$ cat src/rtl/adder_arbiter_defines.sv
// Shared word width and PC increment used across the adder arbiter slice.
`ifndef ADDER_ARBITER_DEFINES
`define ADDER_ARBITER_DEFINES
`define WORD_W 32
`define ADDR_INC 32'd4
`endif

$ cat src/rtl/adder_arbiter_pkg.sv
// Types and helpers shared by the adder arbiter and its sub-blocks.
package adder_arbiter_pkg;
`include "adder_arbiter_defines.sv"

  localparam int WORD_W = `WORD_W;

  // Output slot occupancy: EMPTY until a grant lands, FULL until consumed.
  typedef enum logic {
    SLOT_EMPTY = 1'b0,
    SLOT_FULL  = 1'b1
  } slot_state_t;

  typedef struct packed {
    logic [WORD_W-1:0] sum;
    logic              carry;
    logic              ovf;
  } add_result_t;

  // Signed overflow: operands agree in sign but the sum does not.
  function automatic logic signed_ovf(input logic a_msb, input logic b_msb, input logic s_msb);
    return (a_msb == b_msb) && (s_msb != a_msb);
  endfunction

endpackage

$ cat src/rtl/adder_arbiter_rr.sv
// One-hot round-robin arbiter scanning upward from the previous winner.
module rr_arbiter #(
  parameter int NUM_REQ = 4,
  parameter int ID_W    = 2
) (
  input  logic [NUM_REQ-1:0] req,
  input  logic [ID_W-1:0]    last_grant,
  input  logic               enable,
  output logic [NUM_REQ-1:0] grant,
  output logic [ID_W-1:0]    grant_id,
  output logic               any_grant
);

  logic [ID_W-1:0] idx;

  // First valid requester after last_grant (with wrap) wins when enabled.
  always_comb begin
    grant     = '0;
    grant_id  = '0;
    any_grant = 1'b0;
    idx       = '0;
    for (int k = 1; k <= NUM_REQ; k++) begin
      idx = ID_W'((int'(last_grant) + k) % NUM_REQ);
      if (enable && !any_grant && req[idx]) begin
        grant[idx] = 1'b1;
        grant_id   = idx;
        any_grant  = 1'b1;
      end
    end
  end

endmodule

$ cat src/rtl/hybrid_adder.sv
// Hybrid adder: ripple-carry inside each block, carry-select between blocks.
module hybrid_adder #(
  parameter int W   = 32,
  parameter int BLK = 8
) (
  input  logic [W-1:0] a,
  input  logic [W-1:0] b,
  input  logic         cin,
  output logic [W-1:0] sum,
  output logic         cout
);

  localparam int NBLK = W / BLK;

  logic [NBLK:0] c;

  assign c[0] = cin;
  assign cout = c[NBLK];

  // Each block precomputes both carry-in cases and the incoming carry picks one.
  for (genvar k = 0; k < NBLK; k++) begin : g_blk
    logic [BLK:0] s0;
    logic [BLK:0] s1;
    assign s0 = {1'b0, a[k*BLK +: BLK]} + {1'b0, b[k*BLK +: BLK]};
    assign s1 = s0 + {{BLK{1'b0}}, 1'b1};
    assign {c[k+1], sum[k*BLK +: BLK]} = c[k] ? s1 : s0;
  end

endmodule

$ cat src/rtl/twos_complement.sv
// Two's complement negator; the +1 carry-out is deliberately not exposed.
module twos_complement #(
  parameter int W = 32
) (
  input  logic [W-1:0] value,
  output logic [W-1:0] negated
);

  assign negated = ~value + {{(W-1){1'b0}}, 1'b1};

endmodule

$ cat src/rtl/adder_arbiter.sv
// Shares one adder between NUM_REQ requesters behind a single registered result slot.
module adder_arbiter
  import adder_arbiter_pkg::*;
#(
  parameter int NUM_REQ = 4,
  parameter int ID_W    = 2
) (
  input  logic                      clk,
  input  logic                      rst_n,
  input  logic [NUM_REQ-1:0]        req_valid,
  output logic [NUM_REQ-1:0]        req_ready,
  input  logic [NUM_REQ-1:0]        req_sub,
  input  logic [NUM_REQ*WORD_W-1:0] req_a,
  input  logic [NUM_REQ*WORD_W-1:0] req_b,
  output logic                      resp_valid,
  input  logic                      resp_ready,
  output logic [ID_W-1:0]           resp_id,
  output logic [WORD_W-1:0]         resp_sum,
  output logic                      resp_carry,
  output logic                      resp_ovf
);

  slot_state_t       state_q;
  slot_state_t       state_d;
  logic [ID_W-1:0]   last_grant_q;
  logic [ID_W-1:0]   id_q;
  add_result_t       result_q;
  logic              can_accept;
  logic              any_grant;
  logic [ID_W-1:0]   grant_id;
  logic [WORD_W-1:0] sel_a;
  logic [WORD_W-1:0] sel_b;
  logic              sel_sub;
  logic [WORD_W-1:0] neg_b;
  logic [WORD_W-1:0] b_eff;
  logic [WORD_W-1:0] sum;
  logic              carry;

  assign resp_valid = (state_q == SLOT_FULL);
  assign resp_id    = id_q;
  assign resp_sum   = result_q.sum;
  assign resp_carry = result_q.carry;
  assign resp_ovf   = result_q.ovf;

  // A new result may enter when the slot is empty or is being drained this cycle.
  assign can_accept = !resp_valid || resp_ready;

  rr_arbiter #(
    .NUM_REQ(NUM_REQ),
    .ID_W   (ID_W)
  ) u_arb (
    .req       (req_valid),
    .last_grant(last_grant_q),
    .enable    (can_accept),
    .grant     (req_ready),
    .grant_id  (grant_id),
    .any_grant (any_grant)
  );

  assign sel_a   = req_a[int'(grant_id)*WORD_W +: WORD_W];
  assign sel_b   = req_b[int'(grant_id)*WORD_W +: WORD_W];
  assign sel_sub = req_sub[grant_id];

  twos_complement #(.W(WORD_W)) u_neg (
    .value  (sel_b),
    .negated(neg_b)
  );

  assign b_eff = sel_sub ? neg_b : sel_b;

  hybrid_adder #(.W(WORD_W)) u_add (
    .a   (sel_a),
    .b   (b_eff),
    .cin (1'b0),
    .sum (sum),
    .cout(carry)
  );

  // Slot state register.
  always_ff @(posedge clk or negedge rst_n) begin
    if (!rst_n) state_q <= SLOT_EMPTY;
    else        state_q <= state_d;
  end

  // A grant fills (or overwrites) the slot; a drain without a grant empties it.
  always_comb begin
    state_d = state_q;
    if (any_grant)       state_d = SLOT_FULL;
    else if (resp_ready) state_d = SLOT_EMPTY;
  end

  // Capture the winner's result and advance the round-robin pointer on each grant.
  always_ff @(posedge clk or negedge rst_n) begin
    if (!rst_n) begin
      last_grant_q <= ID_W'(NUM_REQ - 1);
      id_q         <= '0;
      result_q     <= '0;
    end else if (any_grant) begin
      last_grant_q   <= grant_id;
      id_q           <= grant_id;
      result_q.sum   <= sum;
      result_q.carry <= carry;
      result_q.ovf   <= signed_ovf(sel_a[WORD_W-1], b_eff[WORD_W-1], sum[WORD_W-1]);
    end
  end

endmodule

$ cat config.mk
export PLATFORM = ihp-sg13g2
export DESIGN_NAME = adder_arbiter
export DESIGN_NICKNAME = d
export VERILOG_FILES = /design/src/rtl/adder_arbiter_pkg.sv /design/src/rtl/adder_arbiter_rr.sv /design/src/rtl/hybrid_adder.sv /design/src/rtl/twos_complement.sv /design/src/rtl/adder_arbiter.sv
export VERILOG_INCLUDE_DIRS = /design/src /design/src/rtl
export SDC_FILE = /design/constraint.sdc
export NUM_CORES = 1
export LEC_CHECK = 0
export BUFFER_PORTS_ARGS = -buffer_cell sg13g2_buf_2
export CORE_AREA = 18 18 175 178
export DETAILED_ROUTE_END_ITERATION = 8
export DIE_AREA = 0 0 193 196
export GPL_TIMING_DRIVEN = 1
export PLACE_DENSITY_LB_ADDON = 0.25
export SLEW_MARGIN = 20
export SYNTH_ARGS = -nofsm -noshare
export SYNTH_HDL_FRONTEND = slang
export SYNTH_SLANG_ARGS = --single-unit
$ cat constraint.sdc
create_clock -name clk -period 7.3 [get_ports clk]
set_input_delay 1.46 -clock clk [delete_from_list [all_inputs] [get_ports clk]]
set_output_delay 1.46 -clock clk [all_outputs]
set_load 0.1 [all_outputs]
After elaboration in Yosys (flattened, before gate mapping)

Cells that the tools add are included.

Register bits after elaboration: 39
Output and inout port bits: 41
Logic and storage cells: 89
Bits of input ports: 267

Order comparisons: 9
Reductions and logical operators: 18
Bitwise operators: 4
Add/sub/neg operators: 12
Shift operators: 2
Equal/unequal tests: 2
Mux-type cells: 36

Operators by type and width:

| operator                | number |
|---|---|
| $shiftx A128 B8 Y32     | 2 |
| $add A8 B8 Y9           | 4 |
| $add A32 B1 Y32 const B | 1 |
| $mux W32                | 1 |
| $not A32 Y32            | 1 |
| $add A9 B1 Y9 const B   | 3 |
| $mux W9                 | 3 |
| $mux W4                 | 4 |
| $lt A2 B3 Y1 const B    | 5 |
| $mux W1                 | 15 |
| $logic_and A1 B1 Y1     | 12 |
| $or A4 B4 Y4            | 3 |
| $bmux W1 S2             | 5 |
| $demux W1 S2            | 4 |
| $ge A2 B1 Y1 const B    | 4 |
| $mux W2                 | 4 |
| $add A2 B1 Y2 const B   | 2 |
| $add A2 B2 Y2 const B   | 2 |
| $logic_not A1 Y1        | 4 |
| $reduce_bool A2 Y1      | 1 |
| $eq A1 B1 Y1            | 1 |
| $logic_or A1 B1 Y1      | 1 |
| $ne A1 B1 Y1            | 1 |

Logic depth before layout (Yosys ltp)

Gate-level depths: netlist (run 1).

Depth in word-level cells: 28
Mapped depth: 30
Depth with buffers taken out: 20

By module

A second synthesis (run 1) with hierarchy kept.

Cell total of the unflattened synthesis: 669
Area total of the unflattened synthesis: 10995.0 um2

By module, submodules not included:

| module          | sequential area each (um2) | cells each | area an instance (um2) | times used |
|---|---|---|---|---|
| adder_arbiter   | 1910.6                     | 210        | 6071.0                 | 1 |
| hybrid_adder    | 0.0                        | 338        | 3586.8                 | 1 |
| twos_complement | 0.0                        | 75         | 925.3                  | 1 |
| rr_arbiter      | 0.0                        | 46         | 411.9                  | 1 |

Worst setup path after synthesis (run 1)

No wires, ideal clock.

Path type: input to register
From: in req_valid[2]
To: reg result_q (netlist bit resp_ovf)
Stages on the path: 26
Data required time: 7172 ps
Setup time: 128 ps
Path buffers: 6
Arrival time: 4748 ps
Slack: 2424 ps
Path through: buf_8 -> mux2_2 -> a221oi_1 -> nand3_1 -> o21ai_1 -> buf_4 -> buf_16 -> buf_16 -> buf_16 -> buf_8 -> mux4_1 -> nor3_2 -> nand3_1 -> nor4_2 -> nand2_2 -> a221oi_1 -> a221oi_1 -> o21ai_1 -> nand3_1 -> a21oi_2 -> mux2_1 -> a21oi_1 -> a22oi_1 -> a21oi_2 -> mux2_1 -> o21ai_1

Cells in the longest elaborated chain, start to end: 27
Elaborated cells between the ends (all ways): 46
Classes of those cells: add/sub (8); eq/ne (2); shift (2); mux (22); bitwise (1); reduce/logical (11)

RTL lines:

| what                              | line                    | source |
|---|---|---|
| from (decl)                       | adder_arbiter.sv:10     | `input logic [NUM_REQ-1:0] req_valid,` |
| $bmux W1 S2                       | adder_arbiter_rr.sv:24  | `if (enable && !any_grant && req[idx]) begin` |
| $mux W1 (implied by the code)     | adder_arbiter_rr.sv:24  |  |
| $logic_and A1 B1 Y1               | adder_arbiter_rr.sv:24  |  |
| $mux W1                           | adder_arbiter_rr.sv:24  |  |
| $logic_not A1 Y1                  | adder_arbiter_rr.sv:24  |  |
| $logic_and A1 B1 Y1 (2 in series) | adder_arbiter_rr.sv:24  |  |
| $mux W1                           | adder_arbiter_rr.sv:24  |  |
| $logic_not A1 Y1                  | adder_arbiter_rr.sv:24  |  |
| (+8 left out)                     | --                      |  |
| $not A32 Y32                      | twos_complement.sv:9    | `assign negated = ~value + {{(W-1){1'b0}}, 1'b1};` |
| $add A32 B1 Y32                   | twos_complement.sv:9    |  |
| $mux W32                          | adder_arbiter.sv:69     | `assign b_eff = sel_sub ? neg_b : sel_b;` |
| $add A8 B8 Y9                     | hybrid_adder.sv:24      | `assign s0 = {1'b0, a[k*BLK +: BLK]} + {1'b0, b[k*BLK +: BLK]};` |
| $add A9 B1 Y9                     | hybrid_adder.sv:25      | `assign s1 = s0 + {{BLK{1'b0}}, 1'b1};` |
| $mux W9 (3 in series)             | hybrid_adder.sv:26      | `assign {c[k+1], sum[k*BLK +: BLK]} = c[k] ? s1 : s0;` |
| $ne A1 B1 Y1                      | adder_arbiter_pkg.sv:21 | `return (a_msb == b_msb) && (s_msb != a_msb);` |
| $logic_and A1 B1 Y1               | adder_arbiter_pkg.sv:21 |  |
| to (decl)                         | adder_arbiter.sv:27     | `add_result_t result_q;` |

Parallel ways exist; a longest one is shown, timed or not. The select of a mux whose other input is x is not followed.
A chain may end at the register's enable or synchronous reset.

Final worst setup path (run 1)

From: in resp_ready
To: reg result_q (netlist bit resp_ovf)

Cells in the longest elaborated chain, start to end: 26
Elaborated cells between the ends (all ways): 39
Classes of those cells: add/sub (8); eq/ne (2); shift (2); mux (14); bitwise (1); reduce/logical (12)

RTL lines:

| what                              | line                    | source |
|---|---|---|
| from (decl)                       | adder_arbiter.sv:16     | `input logic resp_ready,` |
| $logic_or A1 B1 Y1 *              | adder_arbiter.sv:46     | `assign can_accept = !resp_valid \|\| resp_ready;` |
| $logic_and A1 B1 Y1               | adder_arbiter_rr.sv:24  |  |
| $mux W1                           | adder_arbiter_rr.sv:24  |  |
| $logic_not A1 Y1                  | adder_arbiter_rr.sv:24  |  |
| $logic_and A1 B1 Y1 (2 in series) | adder_arbiter_rr.sv:24  |  |
| $mux W1                           | adder_arbiter_rr.sv:24  |  |
| $logic_not A1 Y1                  | adder_arbiter_rr.sv:24  |  |
| $logic_and A1 B1 Y1 (2 in series) | adder_arbiter_rr.sv:24  |  |
| (+6 left out)                     | --                      |  |
| $not A32 Y32                      | twos_complement.sv:9    |  |
| $add A32 B1 Y32                   | twos_complement.sv:9    |  |
| $mux W32                          | adder_arbiter.sv:69     |  |
| $add A8 B8 Y9                     | hybrid_adder.sv:24      |  |
| $add A9 B1 Y9                     | hybrid_adder.sv:25      |  |
| $mux W9 (3 in series)             | hybrid_adder.sv:26      |  |
| $ne A1 B1 Y1                      | adder_arbiter_pkg.sv:21 |  |
| $logic_and A1 B1 Y1               | adder_arbiter_pkg.sv:21 |  |

Every way passes the cells marked *; elsewhere a longest branch is shown, timed or not. The select of a mux whose other input is x is not followed.

==> results.json, run 1 <==
{
  "outcome": "completed",
  "viasPerCell": 6.055,
  "slew_viol_final": 0,
  "ys_seq_elements": 39,
  "n_tap_cell": 0,
  "synthFlopType": "dfrbpq_1",
  "slew-limit-headroom_pct": 71.65,
  "antenna_found_initial": 0,
  "synth_area_sq_um": 12060,
  "gp_congestion": 0.6482,
  "wl_per_cell_microns": 27.23,
  "overflow": 0,
  "grt_first_pass_wirelength_microns": 48570,
  "ant_nets": 0,
  "fanout_violations": 0,
  "clockBufferDepth": 2,
  "holdBufCountCts": 0,
  "hold_class": "reg -> reg",
  "clock_latency_ns": 0.18,
  "drc_errors": 0,
  "ys_seq_area_share_pct": 15.84,
  "cp-start-kind": "primary input",
  "drtIter0Drc": 459,
  "tightestPinTransition_ns": 0.7109,
  "synthCells": 856,
  "cp.required_ns": 7.35,
  "place_hpwl_microns": 27990,
  "die-area_sq_um": 37830,
  "nets": 1437,
  "postCtsSetupRepairBufs": 0,
  "cts_resized": 0,
  "first_pass_iters": 4,
  "skew_ns": 0.003155,
  "crit_path_end_kind": "flop",
  "route.metal3.wl_microns": 14960,
  "synth_cell_types": 37,
  "slowest_stage": "o21ai_1",
  "routed_wl_microns": 31840,
  "setup_slack_ns": 1.170,
  "slowest_delay_ns": 0.57,
  "fin_util_pct": 59.15,
  "yosysWarnings": 1,
  "die_y_microns": 196,
  "rows": 42,
  "synth.net_count": 1123,
  "portBuffers": 307,
  "fin_tns_setup_ns": 0,
  "vias": 7078,
  "nFillCells": 1388,
  "numCtsBuffers": 9,
  "timing.final.crit_share_pct": 83.97,
  "h-tree-depth": 3,
  "rsz0062_at_grt": "no",
  "period_needed_ns": 6.130,
  "num_antenna_cells": 0,
  "syn_to_final_growth_pct": 21.81,
  "clk_pin_slew_ns": 0.03,
  "io_pins": 308,
  "track_usage_pct": 10.95,
  "path_buf_inv": 4,
  "fmax_mhz": 163.1,
  "cp_top_family": "compound AO/OA/AOI/OAI gates",
  "hold_viol": 0,
  "pre_cts_ws_ns": 1.014,
  "arrival_ns": 6.18,
  "root_buffer": "buf_8",
  "maxCapViolCount": 0,
  "fp.coreArea_sq_um": 24840,
  "grt_max_degree": 9,
  "path_max_fanout": 8,
  "syn_avg_cell_area_sq_um": 14.09,
  "start_util_pct": 48.56,
  "first_global_vias": 7379,
  "die_x_microns": 193,
  "critPathKind": "in -> reg",
  "wl_metal4_microns": 717,
  "clock-sinks": 39,
  "wl_metal2_microns": 16160,
  "worstPathCellList": "buf_2 -> nand2b_1 -> buf_1 -> nand3_1 -> a221oi_1 -> o21ai_1 -> buf_1 -> buf_1 -> mux4_1 -> nor3_1 -> nand3_1 -> nor4_2 -> nand2_2 -> a221oi_1 -> a221oi_1 -> o21ai_1 -> nand3_1 -> a21oi_2 -> mux2_1 -> a21oi_1 -> a22oi_1 -> a21oi_2 -> mux2_1 -> o21ai_1",
  "final-setup-viol-count": 0,
  "cts_tree": "done",
  "layout-drive-gt1-share_pct": 28.14
}
[metal layers]
layer   vias to the layer above  track usage, %  part of all wire, %
Metal1                     3780               -                    -
Metal4                        0         0.06924                  2.3
Metal2                     3155           25.85                   51
Metal3                      143           18.53                   47
Metal5                        -               0                    0
[cell usage after synthesis, drive strengths merged (15+ instances only)]
| cell type | number | area [sq um] |
|---|---|---|
| inv | 43 | 234.1 |
| xnor2 | 64 | 929.0 |
| nor2 | 77 | 562.5 |
| nand4 | 19 | 206.8 |
| a221oi | 15 | 217.7 |
| nor2b | 18 | 163.3 |
| mux4 | 66 | 2515 |
| nand2 | 90 | 664.1 |
| xor2 | 21 | 304.8 |
| nand3 | 35 | 317.5 |
| nand2b | 28 | 254.0 |
| dfrbpq | 39 | 1911 |
| mux2 | 24 | 440.9 |
| or2 | 16 | 145.2 |
| o21ai | 82 | 743.9 |
| and2 | 26 | 235.9 |
| buf | 69 | 843.7 |
| a21oi | 50 | 464.5 |
[worst reg2reg max path, stage delays in order (launching register included)]
cell and delay [ns]:
dfrbpq_1 0.22, buf_1 0.16, buf_1 0.14, nand2b_1 0.10
a21oi_1 0.09, a221oi_1 0.06, o21ai_1 0.57, buf_1 0.39
buf_1 0.38, mux4_1 0.41, nor3_1 0.18, nand3_1 0.15
nor4_2 0.29, nand2_2 0.15, a221oi_1 0.17, a221oi_1 0.16
o21ai_1 0.18, nand3_1 0.14, a21oi_2 0.17, mux2_1 0.20
a21oi_1 0.11, a22oi_1 0.11, a21oi_2 0.13, mux2_1 0.18
o21ai_1 0.07
[registers in the layout (all words and copies together) (netlist names)]
register,count
resp_id,2
resp_ovf,1
last_grant_q,2
resp_carry,1
resp_valid,1
resp_sum,32
[stage by stage]
stage / area (sq um) / cells / hold slack, ns
5_1_grt: 14690 / 1169 / 0.2998
2_1_floorplan: 12060 / 856 / 0.4615
3_3_place_gp: 14480 / 1159 / 0.2720
4_1_cts: 14690 / 1169 / 0.2845
6_report: 14690 / 1169 / 0.2818
3_5_place_dp: 14480 / 1159 / 0.2767
[path summary, 6_finish.rpt]
kind / start / end / slack [ns] / depth (start not counted)
min reg2reg: resp_sum[25] / resp_sum[25] / 0.28 / 2
min in group asynchronous: rst_n / resp_sum[15] / 1.55 / 1
max reg2reg: last_grant_q[0] / resp_ovf / 2.26 / 24
max: resp_ready / resp_ovf / 1.17 / 24
max in group asynchronous: rst_n / resp_sum[0] / 5.22 / 3
min: resp_sum[25] / resp_sum[25] / 0.28 / 2
[cells in the final DEF, fill, tap and decap left out, drive strengths merged]
| cell type | n |
|---|---|
| and4 | 7 |
| and2 | 26 |
| or2 | 16 |
| a21oi | 50 |
| xnor2 | 64 |
| nor3 | 14 |
| buf | 381 |
| nand2b | 28 |
| or3 | 5 |
| or4 | 2 |
| nor2b | 18 |
| nand2 | 90 |
| a21o | 14 |
| xor2 | 21 |
| nand3b | 6 |
| nand4 | 19 |
| a221oi | 15 |
| mux2 | 24 |
| and3 | 9 |
| nand3 | 35 |
| dfrbpq | 39 |
| nor2 | 77 |
| o21ai | 82 |
| nor4 | 6 |
| a22oi | 11 |
| mux4 | 66 |
| inv | 44 |
[final cells by class]
class / instances / area (sq um) / share of cell area, %
clock inverter: 1 / 5.443 / 0.03704
multi-input combinational: 705 / 9076 / 61.76
timing repair buffer: 372 / 3257 / 22.16
inverter: 43 / 234.1 / 1.593
sequential: 39 / 1911 / 13.00
clock buffer: 9 / 212.3 / 1.445
[cells by family after synthesis]
group | Yosys count | share of synthesized area (%)
multiplexers | 90 | 24.50
flip-flops | 39 | 15.84
buffers and inverters | 112 | 8.934
AO/OA/AOI/OAI | 172 | 14.28
XOR/XNOR | 85 | 10.23
AND/OR/NAND/NOR | 358 | 26.22
Power of run 1 is left out: the tool's default activity adds up to more than one toggle a clock period on the data nets, which glitch-free logic cannot reach.
==> run 2, diff against run 1 <==
--- a/config.mk
+++ b/config.mk
@@ -7,9 +7,9 @@
 export NUM_CORES = 1
 export LEC_CHECK = 0
 export BUFFER_PORTS_ARGS = -buffer_cell sg13g2_buf_2
-export CORE_AREA = 18 18 175 178
+export CORE_AREA = 18 18 178 181
 export DETAILED_ROUTE_END_ITERATION = 8
-export DIE_AREA = 0 0 193 196
+export DIE_AREA = 0 0 196 199
 export GPL_TIMING_DRIVEN = 1
 export PLACE_DENSITY_LB_ADDON = 0.25
 export SLEW_MARGIN = 20
==> constraint.sdc (replaced) <==
create_clock -name clk -period 5.6 [get_ports clk]
set_input_delay 1.12 -clock clk [delete_from_list [all_inputs] [get_ports clk]]
set_output_delay 1.12 -clock clk [all_outputs]
set_load 0.1 [all_outputs]
==> run 2 against run 1 <==
Worst setup slack worse by 0.78 ns; die area is 3.1% higher; sequential share of layout area down 0.097 points; sequential cell count stayed put; first-iteration DRC count shrank 17%; largest cell class unchanged.
==> results.json, run 2 (synthesized netlist as in run 1, its figures left out) <==
{
  "outcome": "completed",
  "ant_nets": 0,
  "regArea_sq_um": 1911,
  "h-tree-depth": 3,
  "clk_pin_slew_ns": 0.03,
  "holdBufCountCts": 0,
  "crit_cells": 26,
  "grt_first_pass_wirelength_microns": 49280,
  "slew_viol_final": 0,
  "r2r_start": "last_grant_q[0]",
  "cts_resized": 0,
  "overflow": 0,
  "numCtsBuffers": 9,
  "slowest_stage": "mux4_1",
  "maxCapViolCount": 0,
  "skew_ns": 0.003959,
  "placed_cells": 1166,
  "timing.final.crit_share_pct": 93.01,
  "ff2ff_path_depth": 27,
  "critPathKind": "in -> reg",
  "die_y_microns": 199,
  "grt_max_degree": 9,
  "root_buffer": "buf_8",
  "path_max_fanout": 8,
  "viasPerCell": 6.022,
  "fp.coreArea_sq_um": 25300,
  "cts_tree": "done",
  "nets": 1444,
  "tightestPinTransition_ns": 0.5702,
  "wl_metal2_microns": 16800,
  "period_needed_ns": 5.209,
  "drtIter0Drc": 379,
  "arrival_ns": 5.25,
  "first_pass_iters": 4,
  "timing.rr.end": "resp_ovf",
  "route.metal3.wl_microns": 15260,
  "clockBufferDepth": 2,
  "track_usage_pct": 10.76,
  "routed_wl_microns": 32690,
  "cp.required_ns": 5.64,
  "first_global_vias": 7268,
  "mostFrequentLayoutCell": "buf_2",
  "holdCritStartpoint": "resp_sum[7]",
  "hold_class": "reg -> reg",
  "largest_reg_flops": 32,
  "portBuffers": 307,
  "gp_congestion": 0.6638,
  "antenna_found_initial": 0,
  "wl_per_cell_microns": 27.79,
  "fmax_mhz": 192.0,
  "layout-drive-gt1-share_pct": 28.74,
  "hold_viol": 0,
  "syn_to_final_growth_pct": 22.73,
  "rows": 42,
  "fin_tns_setup_ns": 0,
  "num_antenna_cells": 0,
  "layout_common_cells": "buf_2, nand2_1, o21ai_1",
  "io_pins": 308,
  "cp_top_family": "compound AO/OA/AOI/OAI gates",
  "fin_cells": 1176,
  "fanout_violations": 0,
  "multi_input_area_sq_um": 9081,
  "holdWs_ns": 0.2786,
  "nFillCells": 1471,
  "vias": 7082,
  "path_buf_inv": 6,
  "clock-sinks": 39,
  "place_hpwl_microns": 28940,
  "postCtsSetupRepairBufs": 0,
  "wl_metal4_microns": 599,
  "die-area_sq_um": 39000,
  "die_x_microns": 196,
  "hold_depth": 2,
  "final-setup-viol-count": 0,
  "hold_end": "resp_sum[7]",
  "crit_path_end_kind": "flop",
  "rsz0062_at_grt": "no",
  "start_util_pct": 47.68,
  "slowest_delay_ns": 0.35,
  "drc_errors": 0,
  "n_tap_cell": 0,
  "slew-limit-headroom_pct": 77.26,
  "clock_latency_ns": 0.17,
  "reg2reg_slack_ns": 0.94,
  "cp-start-kind": "primary input"
}
-- run 2: area by class of cell --
cell class	count	share of cell area, %
repair buffers	379	22.71
inverters	43	1.581
multi-input cells	705	61.34
clock inverters	1	0.03676
clock buffers	9	1.434
flip-flops and latches	39	12.90
-- run 2: worst max path at each step --
stage	from	to	slack, ns
floorplan	req_valid[2]	resp_ovf	1.06
global placement	req_valid[2]	resp_ovf	0.37
detailed placement	req_valid[3]	resp_ovf	0.23
CTS	req_valid[3]	resp_ovf	0.41
global route	req_valid[3]	resp_ovf	0.03
finish	req_valid[2]	resp_ovf	0.39
-- run 2: layer usage --
layer   up-vias  global-route usage [%]  part of all wire [%]
Metal5        -                       0                 0.067
Metal4        5                       0                   1.8
Metal3      127                   17.84                    47
Metal2     3161                   26.18                    51
Metal1     3789                       -                     -
-- run 2: metrics by stage --
stage / area (sq um) / worst slack (ns) / util, %
after global placement: 14580 / 0.3702 / 57.64
after global routing: 14810 / 0.03041 / 58.52
final: 14810 / 0.3914 / 58.52
after CTS: 14800 / 0.4075 / 58.50
after floorplan: 12060 / 1.064 / -
after detailed placement: 14580 / 0.2338 / 57.64
-- run 2: worst min-delay path: stages (launching register included) --
cell      delay (ns)
dfrbpq_1        0.17
nand2_1         0.03
o21ai_1         0.04
Power of run 2 is left out for the same reason.
==> run 3, diff against run 2 <==
--- a/config.mk
+++ b/config.mk
@@ -6,10 +6,11 @@
 export SDC_FILE = /design/constraint.sdc
 export NUM_CORES = 1
 export LEC_CHECK = 0
+export ABC_AREA = 1
 export BUFFER_PORTS_ARGS = -buffer_cell sg13g2_buf_2
-export CORE_AREA = 18 18 178 181
+export CORE_AREA = 18 18 172 175
 export DETAILED_ROUTE_END_ITERATION = 8
-export DIE_AREA = 0 0 196 199
+export DIE_AREA = 0 0 190 193
 export GPL_TIMING_DRIVEN = 1
 export PLACE_DENSITY_LB_ADDON = 0.25
 export SLEW_MARGIN = 20
==> run 3 against run 2 <==
Non-clock buffer count increased by 96; highest routed layer unchanged; hold slack gained 0.021 ns; final area hardly changed; final cell count grew 24%; global-route usage is 0.62 points lower; core utilization rose by 3.6 points; critical path depth up 21; area after synthesis fell by 11%; worst setup slack got worse by 0.19 ns; sequential share of layout area is essentially flat; clock skew is 0.0015 ns lower; fmax is 3.6% lower.
==> results.json, run 3 <==
{
  "fp.coreArea_sq_um": 23800,
  "hold_class": "reg -> reg",
  "syn_to_final_growth_pct": 37.80,
  "crit_path_end_kind": "flop",
  "die-area_sq_um": 36670,
  "synth_area_leaders": "dfrbpq_1, a21oi_1, nand2_1, o21ai_1, xnor2_1",
  "maxCapViolCount": 0,
  "layout_common_cells": "buf_2, a21oi_1, inv_1",
  "synth_most_common_cell": "nand2_1",
  "root_buffer": "buf_8",
  "netlist.area_leader.share_pct": 17.80,
  "final-setup-viol-count": 0,
  "die_x_microns": 190,
  "cp-start-kind": "primary input",
  "fmax_mhz": 185.1,
  "clk_pin_slew_ns": 0.03,
  "start_util_pct": 45.09,
  "ys_seq_area_share_pct": 17.80,
  "hold_viol": 0,
  "place_hpwl_microns": 25420,
  "slew_viol_final": 0,
  "synth_top_area_cell": "dfrbpq_1",
  "synthCells": 1036,
  "synthFlopType": "dfrbpq_1",
  "placed_cells": 1411,
  "slowest_delay_ns": 0.21,
  "die_y_microns": 193,
  "n_tap_cell": 0,
  "wl_per_cell_microns": 20.53,
  "cp.required_ns": 5.65,
  "drtIter0Drc": 310,
  "clockBufferDepth": 2,
  "skew_ns": 0.002505,
  "grt_first_pass_wirelength_microns": 44390,
  "synth.net_count": 1303,
  "io_pins": 308,
  "cts_tree": "done",
  "tightestPinTransition_ns": 0.2599,
  "cp_top_family": "simple AND/OR/NAND/NOR gates",
  "drc_errors": 0,
  "gp_congestion": 0.5870,
  "num_antenna_cells": 0,
  "synth_common_cells": "nand2_1, a21oi_1, inv_1",
  "slowest_stage": "nand4_1",
  "arrival_ns": 5.45,
  "outcome": "completed",
  "overflow": 0,
  "clock-sinks": 39,
  "mostFrequentLayoutCell": "buf_2",
  "viasPerCell": 5.193,
  "synth_cell_types": 30,
  "portBuffers": 307,
  "nets": 1731,
  "path_max_fanout": 4,
  "layout-drive-gt1-share_pct": 28.91,
  "h-tree-depth": 3,
  "period_needed_ns": 5.403,
  "worst_path_most_repeated_cell": "nand2_2",
  "fin_cells": 1463,
  "routed_wl_microns": 30030,
  "rsz0062_at_grt": "yes",
  "slew-limit-headroom_pct": 89.64,
  "syn_avg_cell_area_sq_um": 10.36,
  "setup_slack_ns": 0.1966,
  "ant_nets": 0,
  "track_usage_pct": 10.14,
  "clock_latency_ns": 0.17,
  "synth_area_sq_um": 10730,
  "path_buf_inv": 6,
  "antenna_found_initial": 0,
  "first_global_vias": 7289,
  "yosysWarnings": 1,
  "grt_max_degree": 9,
  "pre_cts_ws_ns": -0.07354,
  "numCtsBuffers": 9,
  "vias": 7598,
  "largest_reg_flops": 32,
  "fanout_violations": 0,
  "first_pass_iters": 4,
  "ys_seq_elements": 39,
  "critPathKind": "in -> reg",
  "rows": 41,
  "timing.final.crit_share_pct": 96.49
}
[run 3: cell types whose count changed after synthesis, sizes merged, moves of 13 or more]
cell	delta
a221oi	-15
and2	-23
nand2	+100
inv	+123
nor2	-25
a21oi	+120
or2	-13
mux2	-24
o21ai	+50
mux4	-66
[run 3: worst paths after layout]
path,start,end,slack [ns],cells past startpoint
worst max-delay path,req_valid[2],resp_ovf,0.20,47
worst min-delay path,resp_sum[7],resp_sum[7],0.30,2
worst max register to register,last_grant_q[0],resp_ovf,0.59,47
worst min register to register,resp_sum[7],resp_sum[7],0.30,2
max in group asynchronous,rst_n,resp_sum[5],3.89,3
min in group asynchronous,rst_n,resp_sum[27],1.18,1
[run 3: cells by family after synthesis]
| group | after synthesis | share of synthesized area (%) |
|---|---|---|
| compound gates | 313 | 26.88 |
| buf+inv | 224 | 14.38 |
| simple gates | 367 | 28.36 |
| xor+xnor | 93 | 12.58 |
| flops | 39 | 17.80 |
[run 3: repair_timing]
action / 4_1_cts / 5_1_grt
hold buffers: 0 / 0
resized for setup: 0 / 66
endpoints found under the hold margin: 0 / 0
endpoints found under the setup margin: 0 / 8
setup buffers: 0 / 43
[run 3: final cells by class]
class | count | area (sq um)
clock buffer | 9 | 212.3
clock inverter | 1 | 5.443
fill | 1427 | 9014
inverter | 166 | 950.7
multi-input combinational | 773 | 7452
sequential | 39 | 1911
timing repair buffer | 475 | 4260
[run 3: tightest hold or removal path: stages (launching register included)]
cell and delay [ns]:
dfrbpq_1 0.17, nor2_1 0.06, a21oi_1 0.03
[run 3: per-stage QoR]
step	utilization, %	area [sq um]	hold slack, ns	TNS (ns)
2_1_floorplan	-	10730	0.3809	0
3_3_place_gp	58.47	13920	0.2911	0
3_5_place_dp	58.47	13920	0.2930	-0.1076
4_1_cts	59.38	14140	0.3033	0
5_1_grt	62.13	14790	0.3174	-1.051
6_report	62.13	14790	0.2994	0
[run 3: layer usage]
| metal | vias to the layer above | routed length (microns) | track usage [%] |
|---|---|---|---|
| Metal1 | 4195 | - | - |
| Metal4 | 4 | 702 | 0 |
| Metal2 | 3257 | 16380 | 25.44 |
| Metal3 | 142 | 12940 | 16.24 |
| Metal5 | - | 14 | 0 |
Power of run 3 is left out for the same reason.
